<file path="src/rtl/snn_pkg.sv">
// Shared definitions for the spiking-neuron blocks: default widths, decay
// parameters, the weight type and an unsigned saturating clamp.
package snn_pkg;

  localparam int W_DEF            = 8;
  localparam int DECAY_SHIFT_DEF  = 3;
  localparam int DECAY_PERIOD_DEF = 4;

  typedef logic signed [W_DEF-1:0] weight_t;

  // Clamp a signed sum into [0, 2^bits-1]; clamped reports whether a bound was hit.
  function automatic logic [31:0] clamp_u(input logic signed [31:0] s,
                                          input int bits,
                                          output logic clamped);
    logic signed [31:0] hi;
    hi      = (32'sd1 <<< bits) - 32'sd1;
    clamped = 1'b0;
    if (s < 0) begin
      clamped = 1'b1;
      return '0;
    end
    if (s > hi) begin
      clamped = 1'b1;
      return hi;
    end
    return s;
  endfunction

endpackage

</file>
<file path="src/rtl/decay_ticker.sv">
// Modulo-PERIOD counter; tick is high in the last cycle of each period.
module decay_ticker #(
  parameter int PERIOD = 4
) (
  input  logic clk,
  input  logic rst_n,
  output logic tick
);

  localparam int CW = (PERIOD > 1) ? $clog2(PERIOD) : 1;

  logic [CW-1:0] cnt_reg;

  always_ff @(posedge clk or negedge rst_n) begin
    if (!rst_n) begin
      cnt_reg <= '0;
    end else if (tick) begin
      cnt_reg <= '0;
    end else begin
      cnt_reg <= cnt_reg + CW'(1);
    end
  end

  assign tick = (cnt_reg == CW'(PERIOD - 1));

endmodule

</file>
<file path="src/rtl/lif_synapse.sv">
// Synaptic current generator: per-input signed weights accumulated into an
// unsigned saturating current with periodic exponential decay.
module lif_synapse
  import snn_pkg::*;
#(
  parameter int N_IN         = 3,
  parameter int W            = W_DEF,
  parameter int DECAY_SHIFT  = DECAY_SHIFT_DEF,
  parameter int DECAY_PERIOD = DECAY_PERIOD_DEF,
  parameter int WEIGHT_INIT  = 16
) (
  input  logic            clk,
  input  logic            rst_n,
  input  logic [N_IN-1:0] spike_in,
  input  logic            wr_en,
  input  logic [1:0]      wr_addr,
  input  logic [W-1:0]    wr_data,
  input  logic            sat_clr,
  output logic [W-1:0]    isyn,
  output logic            active,
  output logic            sat
);

  localparam int SW = W + 4;
  localparam logic [W-1:0] W_INIT = W'(WEIGHT_INIT);

  logic [N_IN-1:0][W-1:0]  w_reg;
  logic [N_IN-1:0][SW-1:0] contrib;
  logic [W-1:0]            cur_reg;
  logic [W-1:0]            cur_next;
  logic [W-1:0]            dec_step;
  logic [W-1:0]            decayed;
  logic [W-1:0]            d_cur;
  logic signed [SW-1:0]    sum_next;
  logic                    clamp_hit;
  logic                    active_reg;
  logic                    sat_reg;
  logic                    tick;

  decay_ticker #(.PERIOD(DECAY_PERIOD)) u_ticker (
    .clk   (clk),
    .rst_n (rst_n),
    .tick  (tick)
  );

  always_ff @(posedge clk or negedge rst_n) begin
    if (!rst_n) begin
      for (int i = 0; i < N_IN; i++) w_reg[i] <= W_INIT;
    end else if (wr_en) begin
      for (int i = 0; i < N_IN; i++) begin
        if (wr_addr == 2'(i)) w_reg[i] <= wr_data;
      end
    end
  end

  // Sign-extend each spiking input's weight into the wide accumulator.
  genvar gi;
  generate
    for (gi = 0; gi < N_IN; gi++) begin : g_contrib
      assign contrib[gi] = spike_in[gi] ? {{4{w_reg[gi][W-1]}}, w_reg[gi]} : '0;
    end
  endgenerate

  always_comb begin
    dec_step = cur_reg >> DECAY_SHIFT;
    if (dec_step != '0) begin
      decayed = cur_reg - dec_step;
    end else if (cur_reg != '0) begin
      // Small currents still step down by one so the tail always reaches zero.
      decayed = cur_reg - W'(1);
    end else begin
      decayed = '0;
    end
    d_cur    = tick ? decayed : cur_reg;
    sum_next = {4'b0000, d_cur};
    for (int i = 0; i < N_IN; i++) sum_next = sum_next + contrib[i];
    clamp_hit = 1'b0;
    cur_next  = W'(clamp_u(32'(sum_next), W, clamp_hit));
  end

  always_ff @(posedge clk or negedge rst_n) begin
    if (!rst_n) begin
      cur_reg    <= '0;
      active_reg <= 1'b0;
      sat_reg    <= 1'b0;
    end else begin
      cur_reg    <= cur_next;
      active_reg <= (cur_next != '0);
      sat_reg    <= clamp_hit | (sat_reg & ~sat_clr);
    end
  end

  assign isyn   = cur_reg;
  assign active = active_reg;
  assign sat    = sat_reg;

endmodule

</file>
<file path="config.mk">
export PLATFORM = asap7
export DESIGN_NAME = lif_synapse
export DESIGN_NICKNAME = d
export VERILOG_FILES = /design/src/rtl/snn_pkg.sv /design/src/rtl/decay_ticker.sv /design/src/rtl/lif_synapse.sv
export SDC_FILE = /design/constraint.sdc
export NUM_CORES = 1
export LEC_CHECK = 0
export BUFFER_PORTS_ARGS = -buffer_cell BUFx2_ASAP7_75t_R
export CAP_MARGIN = 20
export CELL_PAD_IN_SITES_DETAIL_PLACEMENT = 1
export CELL_PAD_IN_SITES_GLOBAL_PLACEMENT = 1
export CORE_ASPECT_RATIO = 0.7
export CORE_MARGIN = 0.75
export CORE_UTILIZATION = 45
export CORNER = TC
export DETAILED_ROUTE_END_ITERATION = 10
export PLACE_DENSITY = 0.8
export SETUP_SLACK_MARGIN = 2.0
export SYNTH_ARGS = -nofsm -noshare
export SYNTH_HDL_FRONTEND = slang
export SYNTH_SLANG_ARGS = --single-unit
</file>
<file path="constraint.sdc">
# times in ps, capacitances in fF
create_clock -name clk -period 940 [get_ports clk]
set_input_delay 188 -clock clk [delete_from_list [all_inputs] [get_ports clk]]
set_output_delay 188 -clock clk [all_outputs]
set_load 2 [all_outputs]
</file>
==> After elaboration in Yosys (flattened, before gate mapping) <==
Cells that the tools add are included.
Widths: inputs -> output; s select.
{ "word_totals": {"reg_bits": 36, "output_inout_bits": 10, "inputBits": 17} }
{ "classes": {"n_lt_le_gt_ge": 2, "n_addsub": 6, "n_reduce_logical": 7, "n_mux": 15, "n_bitwise": 3, "eq_ne": 3} }
{ "ops": {"columns": ["cell", "count"], "rows": [
  ["$mux 8", 7],
  ["$mux 12", 3],
  ["$add 12x12->12", 2],
  ["$reduce_bool 8->1", 3],
  ["$add 8x12->12", 1],
  ["$gt 12x9->1 const B", 1],
  ["$lt 12x1->1 const B", 1],
  ["$sub 8x1->8 const B", 1],
  ["$sub 8x5->8", 1],
  ["$reduce_and 2->1", 3],
  ["$eq 2x2->1 const B", 2],
  ["$mux 1", 4],
  ["$add 2x1->2 const B", 1],
  ["$eq 2x1->1 const B", 1],
  ["$logic_not 2->1", 1],
  ["$mux 2", 1],
  ["$and 1x1->1", 1],
  ["$not 1->1", 1],
  ["$or 1x1->1", 1]
]} }

==> Depth between registers and ports, before layout <==
Gate-level depths: netlist (run 1).
{ "depth": {"word_depth": 13, "ltp_mapped": 18, "mapped_depth_nobuf": 18} }

==> Modules after synthesis <==
A second synthesis (run 1) with hierarchy kept.
{ "hier_totals": {"hier_cells": 301, "hier_area_um2": 41.480} }
{ "by_module_without_submodules": {"columns": ["module", "instances", "seq_area_each_um2", "area_each_um2", "cells_each"], "rows": [
  ["lif_synapse", 1, 12.889, 40.416, 296],
  ["decay_ticker", 1, 0.758, 1.064, 5]
]} }

==> Worst setup path after synthesis (run 1) <==
No wires, ideal clock.
{ "synth_timing": {"path_kind": "input -> register", "from": "in spike_in[1]", "to": "reg active_reg (netlist: active)", "setup_time_ps": 19.5, "path_buffers": 0, "path_slack_ps": 217.4, "t_arrival_ps": 703.1, "cell_stages": 15, "required_ps": 920.5, "cell_sequence": "AND2x2 -> FAx1 -> INVx1 -> FAx1 -> OR3x1 -> INVx1 -> FAx1 -> MAJx2 -> MAJx2 -> MAJx2 -> MAJx2 -> MAJx2 -> MAJx2 -> NAND2x1 -> OA31x2"} }
{ "synth_via": {"elab_chain_len": 9, "elab_cells_between_ends": 12, "classes_between": "2 x add/sub; 2 x order compare; 7 x mux; 1 x reduce/logical"} }
{ "synth_rtl": {"columns": ["item", "line", "source"], "rows": [
  ["start, declared", "lif_synapse.sv:14", "input logic [N_IN-1:0] spike_in,"],
  ["$mux 12 *", "lif_synapse.sv:60", "assign contrib[gi] = spike_in[gi] ? {{4{w_reg[gi][W-1]}}, w_reg[gi]} : '0;"],
  ["$add 12x12->12 * (2 in series)", "lif_synapse.sv:76", "for (int i = 0; i < N_IN; i++) sum_next = sum_next + contrib[i];"],
  ["$gt 12x9->1", "snn_pkg.sv:22", "if (s > hi) begin"],
  ["$mux 1 (2 in series)", "snn_pkg.sv:22", null],
  ["$mux 8", "snn_pkg.sv:26", "return s;"],
  ["$mux 8 *", "snn_pkg.sv:22", null],
  ["$reduce_bool 8->1 *", "lif_synapse.sv:88", "active_reg <= (cur_next != '0);"],
  ["end signal, assigned", "lif_synapse.sv:88", null],
  ["end, declared", "lif_synapse.sv:36", "logic active_reg;"]
]} }
Every way passes the cells marked *; elsewhere a longest branch is shown, timed or not. The select of a mux whose other input is x is not followed.
A chain may end at the register's enable or synchronous reset.

==> Worst setup path after layout (run 1) <==
{ "layout_timing": {"from": "reg cur_reg[3] (netlist: isyn[3])", "to": "reg active_reg (netlist: active)"} }
{ "layout_via": {"elab_chain_len": 13, "elab_cells_between_ends": 19, "classes_between": "5 x add/sub; 2 x order compare; 9 x mux; 3 x reduce/logical"} }
{ "layout_rtl": {"columns": ["item", "line", "source"], "rows": [
  ["start, declared", "lif_synapse.sv:29", "logic [W-1:0] cur_reg;"],
  ["start signal, assigned", "lif_synapse.sv:87", "cur_reg <= cur_next;"],
  ["$sub 8x1->8 or $reduce_bool 8->1 (tied branches)", "lif_synapse.sv:70, lif_synapse.sv:68", null],
  ["$mux 8", "lif_synapse.sv:68", "end else if (cur_reg != '0) begin"],
  ["$mux 8", "lif_synapse.sv:66", "if (dec_step != '0) begin"],
  ["$mux 8 *", "lif_synapse.sv:74", "d_cur = tick ? decayed : cur_reg;"],
  ["$add 8x12->12 *", "lif_synapse.sv:76", null],
  ["$add 12x12->12 * (2 in series)", "lif_synapse.sv:76", null],
  ["$gt 12x9->1", "snn_pkg.sv:22", null],
  ["$mux 1 (2 in series)", "snn_pkg.sv:22", null],
  ["$mux 8", "snn_pkg.sv:26", null],
  ["$mux 8 *", "snn_pkg.sv:22", null],
  ["$reduce_bool 8->1 *", "lif_synapse.sv:88", null]
]} }
Marks and branches as above.

==> metrics.yaml, run 1 <==
clockRootBuffer: "BUFx4"
largest_reg_flops: 24
power_density_nw_per_um2: 7580
cp_slowest_cell: "FAx1"
synthArstFlopShare: 1.00
multiInputGateArea_um2: 21.8
maxCapViolCount: 0
fmaxAchievable_mhz: 1350
drt-total-wl_um: 683
final_cell_area_um2: 43.9
cts_tree: "built"
die_h_um: 9.26
drc: 0
drt_iter0_drc: 56
p_clk_frac: 0.090
path_clk_slew_ps: 23
critPathCaptureType: "register"
die_area_um2: 116
hpwl_um: 547
synth_seq_cells: 36
viasPerCell: 6.29
area_growth_syn_to_layout_pct: 13.6
dp_cells: 401
seq_area_um2: 13.6
numCtsBuffers: 5
synthCells: 290
synth-compound-area-share: 0.133
ys_seq_area_frac: 0.353
hold_buffers: 0
p_total_uw: 333
rsz0062_at_grt: "false"
fin_nets: 385
cts_max_level: 2
vias: 2566
period_share: 0.787
grt_max_degree: 37
sequentialPowerShare: 0.215
leakagePower_uw: 0.0282
clkSinkCount: 36
cp.required_ps: 982
net-switching-power_uw: 138
synthXorXnorAreaFrac: 0.100
slew_viol_final: 0
syn-cell-area_um2: 38.7
cell_internal_pwr_uw: 195
setup_viol: 0
dr.pass1.iters: 3
cp_cell_sequence: "INVx2 -> NAND2x1 -> INVx1 -> FAx1 -> AO21x1 -> AO22x1 -> FAx1 -> OR3x1 -> INVx1 -> FAx1 -> MAJx2 -> MAJx2 -> MAJx2 -> MAJx2 -> MAJx2 -> MAJx2 -> NAND2x1 -> OA31x2"
regToRegSetupSlack_ps: 200
yosysUniqueCellTypes: 33
hold_path_class: "reg -> reg"
cts_resized: 0
place_congestion: 0.579
report.final.hold_viol_count: 0
grt_pass1_vias: 2585
drive_gt1_frac: 0.372
crit_type: "reg -> reg"
path_max_fanout: 9
worstPathArrival_ps: 782
max_stage_delay_ps: 92
fp-row-count: 28
ios: 27
synth_fa_ha_area_frac: 0.135
n_antenna_cell: 0
start_util: 0.462
wire_per_inst_um: 1.67
gr-total-overflow: 0
max_slew_margin: 0.461
die_w_um: 12.6
syn_area_per_cell_um2: 0.133
postCtsSetupBuffers: 0
whs_ps: 63.4
cts_buffer_depth: 2
yosys_most_used_dff: "DFFASRHQNx1"
final.setup.tns_ps: 0
ys_warn_count: 1
cp-start-kind: "register"
synth_comb_area_leader: "simple AND/OR/NAND/NOR gates"
synth-simple-area-share: 0.194
skew_ps: 3.61
port_buffers: 26
grt_first_pass_wirelength_mm: 1.17
ant_nets: 0
globalRouteTotalUtil: 0.0759
core_um2: 83.7
dpl_cell_area_um2: 43.2
share_comb_of_total_power: 0.695
status: "finished clean"
clk_latency_ps: 56
worst_slew_pin_slew_ps: 172
vdd_ir_drop_max_mv: 3.96
stdcell_count: 408
cpMostUsedCell: "MAJx2"
n_fill_cell: 589
p_sw_frac: 0.413
period_needed_ps: 740
==> per-layer routing <==
metal | part of all wire | wire length, um | track usage
M7 | 0 | 0 | 0
M6 | 0 | 0 | 0
M5 | 0.023 | 16 | 0.0171
M4 | 0.060 | 41 | 0.0168
M3 | 0.47 | 322 | 0.145
M2 | 0.45 | 304 | 0.191
==> cells in the final DEF, fill, tap and decap left out, drive strengths merged, types with 2 or more instances in the layout <==
cell       instances
AOI22              2
OR2                4
XOR2               7
FA                16
AO21              26
MAJ               15
OR4                3
XNOR2             17
AND4               2
OR3                7
NAND2              7
OA21              14
BUF               33
AND2              34
DFFASRHQN         36
AND3               5
INV               59
OAI21              2
NOR2              19
TIEHI             36
==> synthesized netlist by cell type, types with 2 or more instances <==
library cell	instances	area share
INVx1	57	0.064
DFFASRHQNx1	36	0.35
AND2x2	34	0.077
AO21x1	25	0.057
NOR2x1	19	0.043
FAx1	16	0.084
MAJx2	15	0.051
XNOR2x2	15	0.062
OA21x2	14	0.037
OR3x1	7	0.016
XOR2x2	7	0.029
NAND2x1	6	0.014
AND3x1	5	0.011
BUFx2	4	0.0075
OR2x2	4	0.0090
OR4x1	3	0.0079
AND4x2	2	0.0060
AOI22x1	2	0.0075
BUFx6f	2	0.0075
INVx2	2	0.0030
OAI21x1	2	0.0060
XNOR2x1	2	0.0090
==> cells by family (layout without fill, tap and decap cells) <==
| kind of cell | Yosys count | after routing |
|---|---|---|
| flops | 36 | 36 |
| xor+xnor | 24 | 24 |
| simple gates | 83 | 83 |
| compound gates | 50 | 50 |
| fa+ha+maj | 31 | 31 |
| other cells | 1 | 36 |
| buf+inv | 65 | 92 |
==> worst paths after layout <==
check,from,to,cells past startpoint
worst min-delay path,u_ticker.cnt_reg[0],u_ticker.cnt_reg[0],0
worst min register to register,u_ticker.cnt_reg[0],u_ticker.cnt_reg[0],0
min in group asynchronous,rst_n,sat,1
max in group asynchronous,rst_n,w_reg[12],1
worst max-delay path,isyn[3],active,18
worst max register to register,isyn[3],active,18
==> metrics by stage <==
stage / utilization / setup slack [ps]
3_3_place_gp: 0.516 / 157
4_1_cts: 0.525 / 200
6_report: 0.525 / 200
3_5_place_dp: 0.516 / 140
2_1_floorplan: - / 217
5_1_grt: 0.525 / 167
==> cell type report <==
cell class	instances	area share
tap	56	0.0372
multi-input combinational	188	0.496
tie	36	0.0358
sequential	36	0.311
clock buffer	7	0.0179
inverter	59	0.0594
timing repair buffer	26	0.0431
==> power groups by stage <==
stage | combinational, uW | clock (uW) | sequential (uW)
finish | 231 | 30.1 | 71.6
floorplan | 213 | 0 | 68.0
detailed placement | 232 | 0 | 72.7
CTS | 233 | 30.6 | 71.7
global placement | 230 | 0 | 72.5
global route | 244 | 32.2 | 72.7
==> critical path: cells and delay by family, from the launching register on <==
family,cells,cell delay [ps]
flops,1,83
fa+ha+maj,9,370
simple gates,3,103
buf+inv,3,67
compound gates,3,98
Power figures use the tool's default switching activity.
==> run 2: changes to the inputs <==
--- a/config.mk
+++ b/config.mk
@@ -11,7 +11,7 @@
 export CELL_PAD_IN_SITES_GLOBAL_PLACEMENT = 1
 export CORE_ASPECT_RATIO = 0.7
 export CORE_MARGIN = 0.75
-export CORE_UTILIZATION = 45
+export CORE_UTILIZATION = 43
 export CORNER = TC
 export DETAILED_ROUTE_END_ITERATION = 10
 export PLACE_DENSITY = 0.8
==> constraint.sdc (replaced) <==
# times in ps, capacitances in fF
create_clock -name clk -period 680 [get_ports clk]
set_input_delay 136 -clock clk [delete_from_list [all_inputs] [get_ports clk]]
set_output_delay 136 -clock clk [all_outputs]
set_load 2 [all_outputs]
==> run 2 against run 1 <==
Register-to-register slack got worse by 170 ps; maximum frequency is 13% higher; clock skew decreased by 0.94 ps; global-route usage about the same; non-clock buffer count grew 9; via count grew 0.62%; sequential power is 29% higher; largest cell class unchanged; count of clock-buffer cells in the layout stayed put; cell count is 2.9% higher; largest power group unchanged; critical endpoint unchanged; power rose by 44%; critical path depth unchanged; core utilization is 1.6 points lower.
==> metrics.yaml, run 2 (synthesized netlist as in run 1, its figures left out) <==
hpwl_um: 549
stdcell_count: 420
vdd_ir_drop_max_mv: 5.44
ant_nets: 0
ios: 27
skew_ps: 2.67
crit_buf_inv: 3
leakagePower_uw: 0.0294
wire_per_inst_um: 1.67
port_buffers: 26
fmaxAchievable_mhz: 1530
area_growth_syn_to_layout_pct: 16.3
maxCapViolCount: 0
period_needed_ps: 655
drc: 0
cts_tree: "built"
period_share: 0.963
dp_cells: 411
vias: 2582
die_area_um2: 121
cpMostUsedCell: "MAJx2"
max_stage_delay_ps: 66
report.final.hold_viol_count: 0
crit_family: "adder cells"
start_util: 0.438
final_cell_area_um2: 45.0
drive_gt1_frac: 0.392
numCtsBuffers: 5
n_fill_cell: 621
max_slew_margin: 0.466
grt_max_degree: 37
cts_max_level: 2
clockRootBuffer: "BUFx4"
critPathCaptureType: "register"
grt_first_pass_wirelength_mm: 1.17
drt-total-wl_um: 700
core_um2: 88.4
status: "finished clean"
path_clk_slew_ps: 23
cp-start-kind: "register"
fp-row-count: 29
route.m4.wl_um: 47
critPathLaunch: "isyn[3]"
p_total_uw: 480
clkSinkCount: 36
r2r_start: "isyn[3]"
grt_pass1_vias: 2542
gr-total-overflow: 0
largest_reg_flops: 24
wl_m2_um: 303
wl_m3_um: 334
worst_slew_pin_slew_ps: 171
final.setup.tns_ps: 0
die_h_um: 9.44
hold_path_class: "reg -> reg"
cts_buffer_depth: 2
rsz0062_at_grt: "true"
power_density_nw_per_um2: 10700
fin_nets: 394
dr.pass1.iters: 2
top_layer: "M5"
path_max_fanout: 10
cp_cell_sequence: "INVx2 -> NAND2x1 -> INVx1 -> FAx1 -> AO21x1 -> AO22x1 -> FAx1 -> OR3x1 -> INVx1 -> FAx1 -> MAJx2 -> MAJx2 -> MAJx2 -> MAJx2 -> MAJx2 -> OR3x1 -> NAND2x2 -> OA31x2"
dpl_cell_area_um2: 43.9
layout_commonest_cell: "INVx1"
cp.required_ps: 722
crit_type: "reg -> reg"
globalRouteTotalUtil: 0.0758
min_from: "u_ticker.cnt_reg[0]"
place_congestion: 0.567
cp_slowest_cell: "DFFASRHQNx1"
drt_iter0_drc: 68
setup_viol: 0
layout_common_cells: "INVx1, DFFASRHQNx1, TIEHIx1"
slew_viol_final: 0
worstPathArrival_ps: 697
die_w_um: 12.8
n_antenna_cell: 0
viasPerCell: 6.15
clk_latency_ps: 56
## run 2: per-stage QoR
step | worst slack, ps | util | hold WS [ps]
after CTS | 21.6 | 0.508 | 63.1
final | 25.2 | 0.509 | 63.4
after detailed placement | -13.9 | 0.497 | 60.4
after global placement | -0.0536 | 0.497 | 59.6
after floorplan | 3.00 | - | 57.3
after global routing | 1.20 | 0.509 | 64.7
## run 2: final timing paths
check | end | slack, ps | depth (start not counted)
max | active | 25 | 18
min | u_ticker.cnt_reg[0] | 63 | 0
max reg2reg | active | 25 | 18
min reg2reg | u_ticker.cnt_reg[0] | 63 | 0
max in group asynchronous | w_reg[20] | 500 | 1
min in group asynchronous | sat | 107 | 1
## run 2: metal layers
| layer | GRT usage | vias up |
|---|---|---|
| M7 | 0 | - |
| M6 | 0 | 0 |
| M5 | 0.0178 | 0 |
| M4 | 0.0211 | 28 |
| M3 | 0.147 | 109 |
| M2 | 0.183 | 1473 |
| M1 | - | 972 |
## run 2: power by group
| group | internal, uW | switching (uW) |
|---|---|---|
| registers | 79.5 | 13.2 |
| logic | 181 | 160 |
| clock network | 23.7 | 22.1 |
| total | 285 | 195 |
## run 2: what timing repair did
item | CTS | global route
hold buffers | 0 | 0
endpoints found under the setup margin | 0 | 3
gates resized for setup | 0 | 1
setup buffers | 0 | 1
endpoints found under the hold margin | 0 | 0
## run 2: area by class of cell
| cell class | instances | area (um2) | share of cell area |
|---|---|---|---|
| Tap cell | 58 | 1.69 | 0.0376 |
| Inverter | 59 | 2.61 | 0.0580 |
| Clock inverter | 1 | 0.0729 | 0.00162 |
| Multi-Input combinational cell | 188 | 21.9 | 0.486 |
| Timing Repair Buffer | 35 | 2.68 | 0.0596 |
| Tie cell | 36 | 1.57 | 0.0350 |
| Sequential cell | 36 | 13.6 | 0.303 |
| Clock buffer | 7 | 0.860 | 0.0191 |
==> run 3: changes to the inputs <==
--- a/config.mk
+++ b/config.mk
@@ -5,13 +5,14 @@
 export SDC_FILE = /design/constraint.sdc
 export NUM_CORES = 1
 export LEC_CHECK = 0
+export ABC_AREA = 1
 export BUFFER_PORTS_ARGS = -buffer_cell BUFx2_ASAP7_75t_R
 export CAP_MARGIN = 20
 export CELL_PAD_IN_SITES_DETAIL_PLACEMENT = 1
 export CELL_PAD_IN_SITES_GLOBAL_PLACEMENT = 1
 export CORE_ASPECT_RATIO = 0.7
 export CORE_MARGIN = 0.75
-export CORE_UTILIZATION = 43
+export CORE_UTILIZATION = 45
 export CORNER = TC
 export DETAILED_ROUTE_END_ITERATION = 10
 export PLACE_DENSITY = 0.8
==> constraint.sdc (replaced) <==
# times in ps, capacitances in fF
create_clock -name clk -period 665 [get_ports clk]
set_input_delay 133 -clock clk [delete_from_list [all_inputs] [get_ports clk]]
set_output_delay 133 -clock clk [all_outputs]
set_load 2 [all_outputs]
==> run 3 against run 2 <==
Die area rose by 1.5%; setup slack improved by 5.3 ps; combinational power rose by 19%.
==> metrics.yaml, run 3 <==
fin_util: 0.541
yosys.area.top_type: "DFFASRHQNx1"
period_share: 0.954
dpl_cell_area_um2: 46.7
crit_type: "reg -> reg"
place_congestion: 0.565
final.setup.tns_ps: 0
yosysMostFrequentCell: "NOR2x1"
drt_iter0_drc: 36
viasPerCell: 6.16
power_density_nw_per_um2: 11300
start_util: 0.462
area_growth_syn_to_layout_pct: 17.2
synthArstFlopShare: 1.00
report.final.hold_viol_count: 0
cts_tree: "built"
cts_max_level: 2
grt_max_degree: 37
drive_gt1_frac: 0.267
hold_buffers: 0
ios: 27
setup_viol: 0
wire_per_inst_um: 1.78
largest_reg_flops: 24
port_buffers: 26
clk_latency_ps: 56
ys_warn_count: 1
status: "finished clean"
dp_cells: 443
clkSinkCount: 36
vias: 2828
max_stage_delay_ps: 64
gr-total-overflow: 0
drt-total-wl_um: 815
cp_cell_sequence: "INVx1 -> NOR2x1 -> INVx1 -> MAJx3 -> AO21x1 -> NAND2x1 -> AO21x1 -> OA211x2 -> AND2x2 -> AO21x1 -> FAx1 -> BUFx3 -> XOR2x2 -> AND3x1 -> NOR2x1 -> OAI21x1 -> NAND2x1 -> XOR2x2 -> OAI21x1 -> OAI21x1 -> NAND2x1 -> NOR2x1 -> NAND2x2"
place_ws_ps: -33.3
stdcell_count: 459
layout_common_cells: "NOR2x1, INVx1, AO21x1, DFFASRHQNx1, TIEHIx1"
fin_nets: 433
slew_viol_final: 0
fmaxAchievable_mhz: 1580
n_antenna_cell: 0
cp.required_ps: 703
grt_pass1_vias: 2844
ys_top_cells_by_area: "DFFASRHQNx1, NOR2x1, FAx1"
drc: 0
hpwl_um: 664
worstPathArrival_ps: 672
clockRootBuffer: "BUFx4"
globalRouteTotalUtil: 0.0867
cp-start-kind: "register"
synth_seq_cells: 36
maxCapViolCount: 0
skew_ps: 3.48
ant_nets: 0
yosysUniqueCellTypes: 30
syn_area_per_cell_um2: 0.129
syn-cell-area_um2: 41.2
die_area_um2: 123
yosys_most_used_dff: "DFFASRHQNx1"
numCtsBuffers: 5
dr.pass1.iters: 3
period_needed_ps: 634
cp_slowest_cell: "DFFASRHQNx1"
fp-row-count: 29
ys_seq_area_frac: 0.331
yosysTopAreaCellShare: 0.331
final_cell_area_um2: 48.3
die_h_um: 9.50
die_w_um: 12.9
worst_slew_pin_slew_ps: 169
setup_ws_ps: 30.5
cts_buffer_depth: 2
path_clk_slew_ps: 22
vdd_ir_drop_max_mv: 2.67
hold_path_class: "reg -> reg"
netlist_top_cells_count: "NOR2x1, INVx1, AO21x1, DFFASRHQNx1, XOR2x2"
synthCells: 320
path_max_fanout: 5
max_slew_margin: 0.473
layout_commonest_cell: "NOR2x1"
grt_first_pass_wirelength_mm: 1.35
critPathCaptureType: "register"
core_um2: 89.2
leakagePower_uw: 0.0303
run 3: routing by layer:
metal | global-route usage | wire length, um | up-vias | share of wire
M1 | - | - | 1069 | -
M2 | 0.219 | 362 | 1619 | 0.44
M3 | 0.169 | 383 | 118 | 0.47
M4 | 0.0200 | 54 | 20 | 0.066
M5 | 0.0143 | 14 | 2 | 0.017
M6 | 0 | 0 | 0 | 0
M7 | 0 | 0 | - | 0
run 3: layout make-up:
cell class,instances,area [um2]
Fill cell,660,40.9
Multi-Input combinational cell,216,24.1
Sequential cell,36,13.6
Timing Repair Buffer,45,3.62
Inverter,60,2.77
Tap cell,58,1.69
Tie cell,36,1.57
Clock buffer,7,0.787
Clock inverter,1,0.0729
run 3: worst paths after layout:
check,startpoint,endpoint,slack [ps],depth (start not counted)
worst min-delay path,u_ticker.cnt_reg[0],u_ticker.cnt_reg[0],55,0
max in group asynchronous,rst_n,w_reg[12],483,1
worst max-delay path,isyn[0],active,31,23
worst max register to register,isyn[0],active,31,23
worst min register to register,u_ticker.cnt_reg[0],u_ticker.cnt_reg[0],55,0
min in group asynchronous,rst_n,w_reg[18],100,1
run 3: power by group:
| part | switching, uW | leakage (uW) | internal, uW |
|---|---|---|---|
| logic | 223 | 0.0229 | 185 |
| clock network | 21.9 | 0.00105 | 22.0 |
| registers | 15.2 | 0.00636 | 78.3 |
run 3: logic make-up after synthesis:
kind of cell	Yosys count	share of synthesized area
simple gates	108	0.245
fa+ha+maj	18	0.0860
compound gates	67	0.166
buf+inv	68	0.0846
flops	36	0.331
other cells	1	0.00106
xor+xnor	22	0.0860
run 3: what timing repair did:
item | in CTS | in global routing
setup buffers | 0 | 7
endpoints found under the setup margin | 0 | 1
gates resized for setup | 0 | 1
run 3: through the flow:
stage | total power [uW] | hold WS (ps)
2_1_floorplan | 434 | 51.0
3_3_place_gp | 482 | 52.6
3_5_place_dp | 486 | 53.2
4_1_cts | 532 | 55.2
5_1_grt | 573 | 57.0
6_report | 545 | 54.7
run 3: critical path: cells and delay by family, from the launching register on:
family,cells,cell delay (ps)
AOI/OAI and AO/OA,7,174
and+or+nand+nor,9,169
adders and majority gates,2,77
xor gates and xnor gates,2,72
DFF,1,64
buffers and inverters,3,57
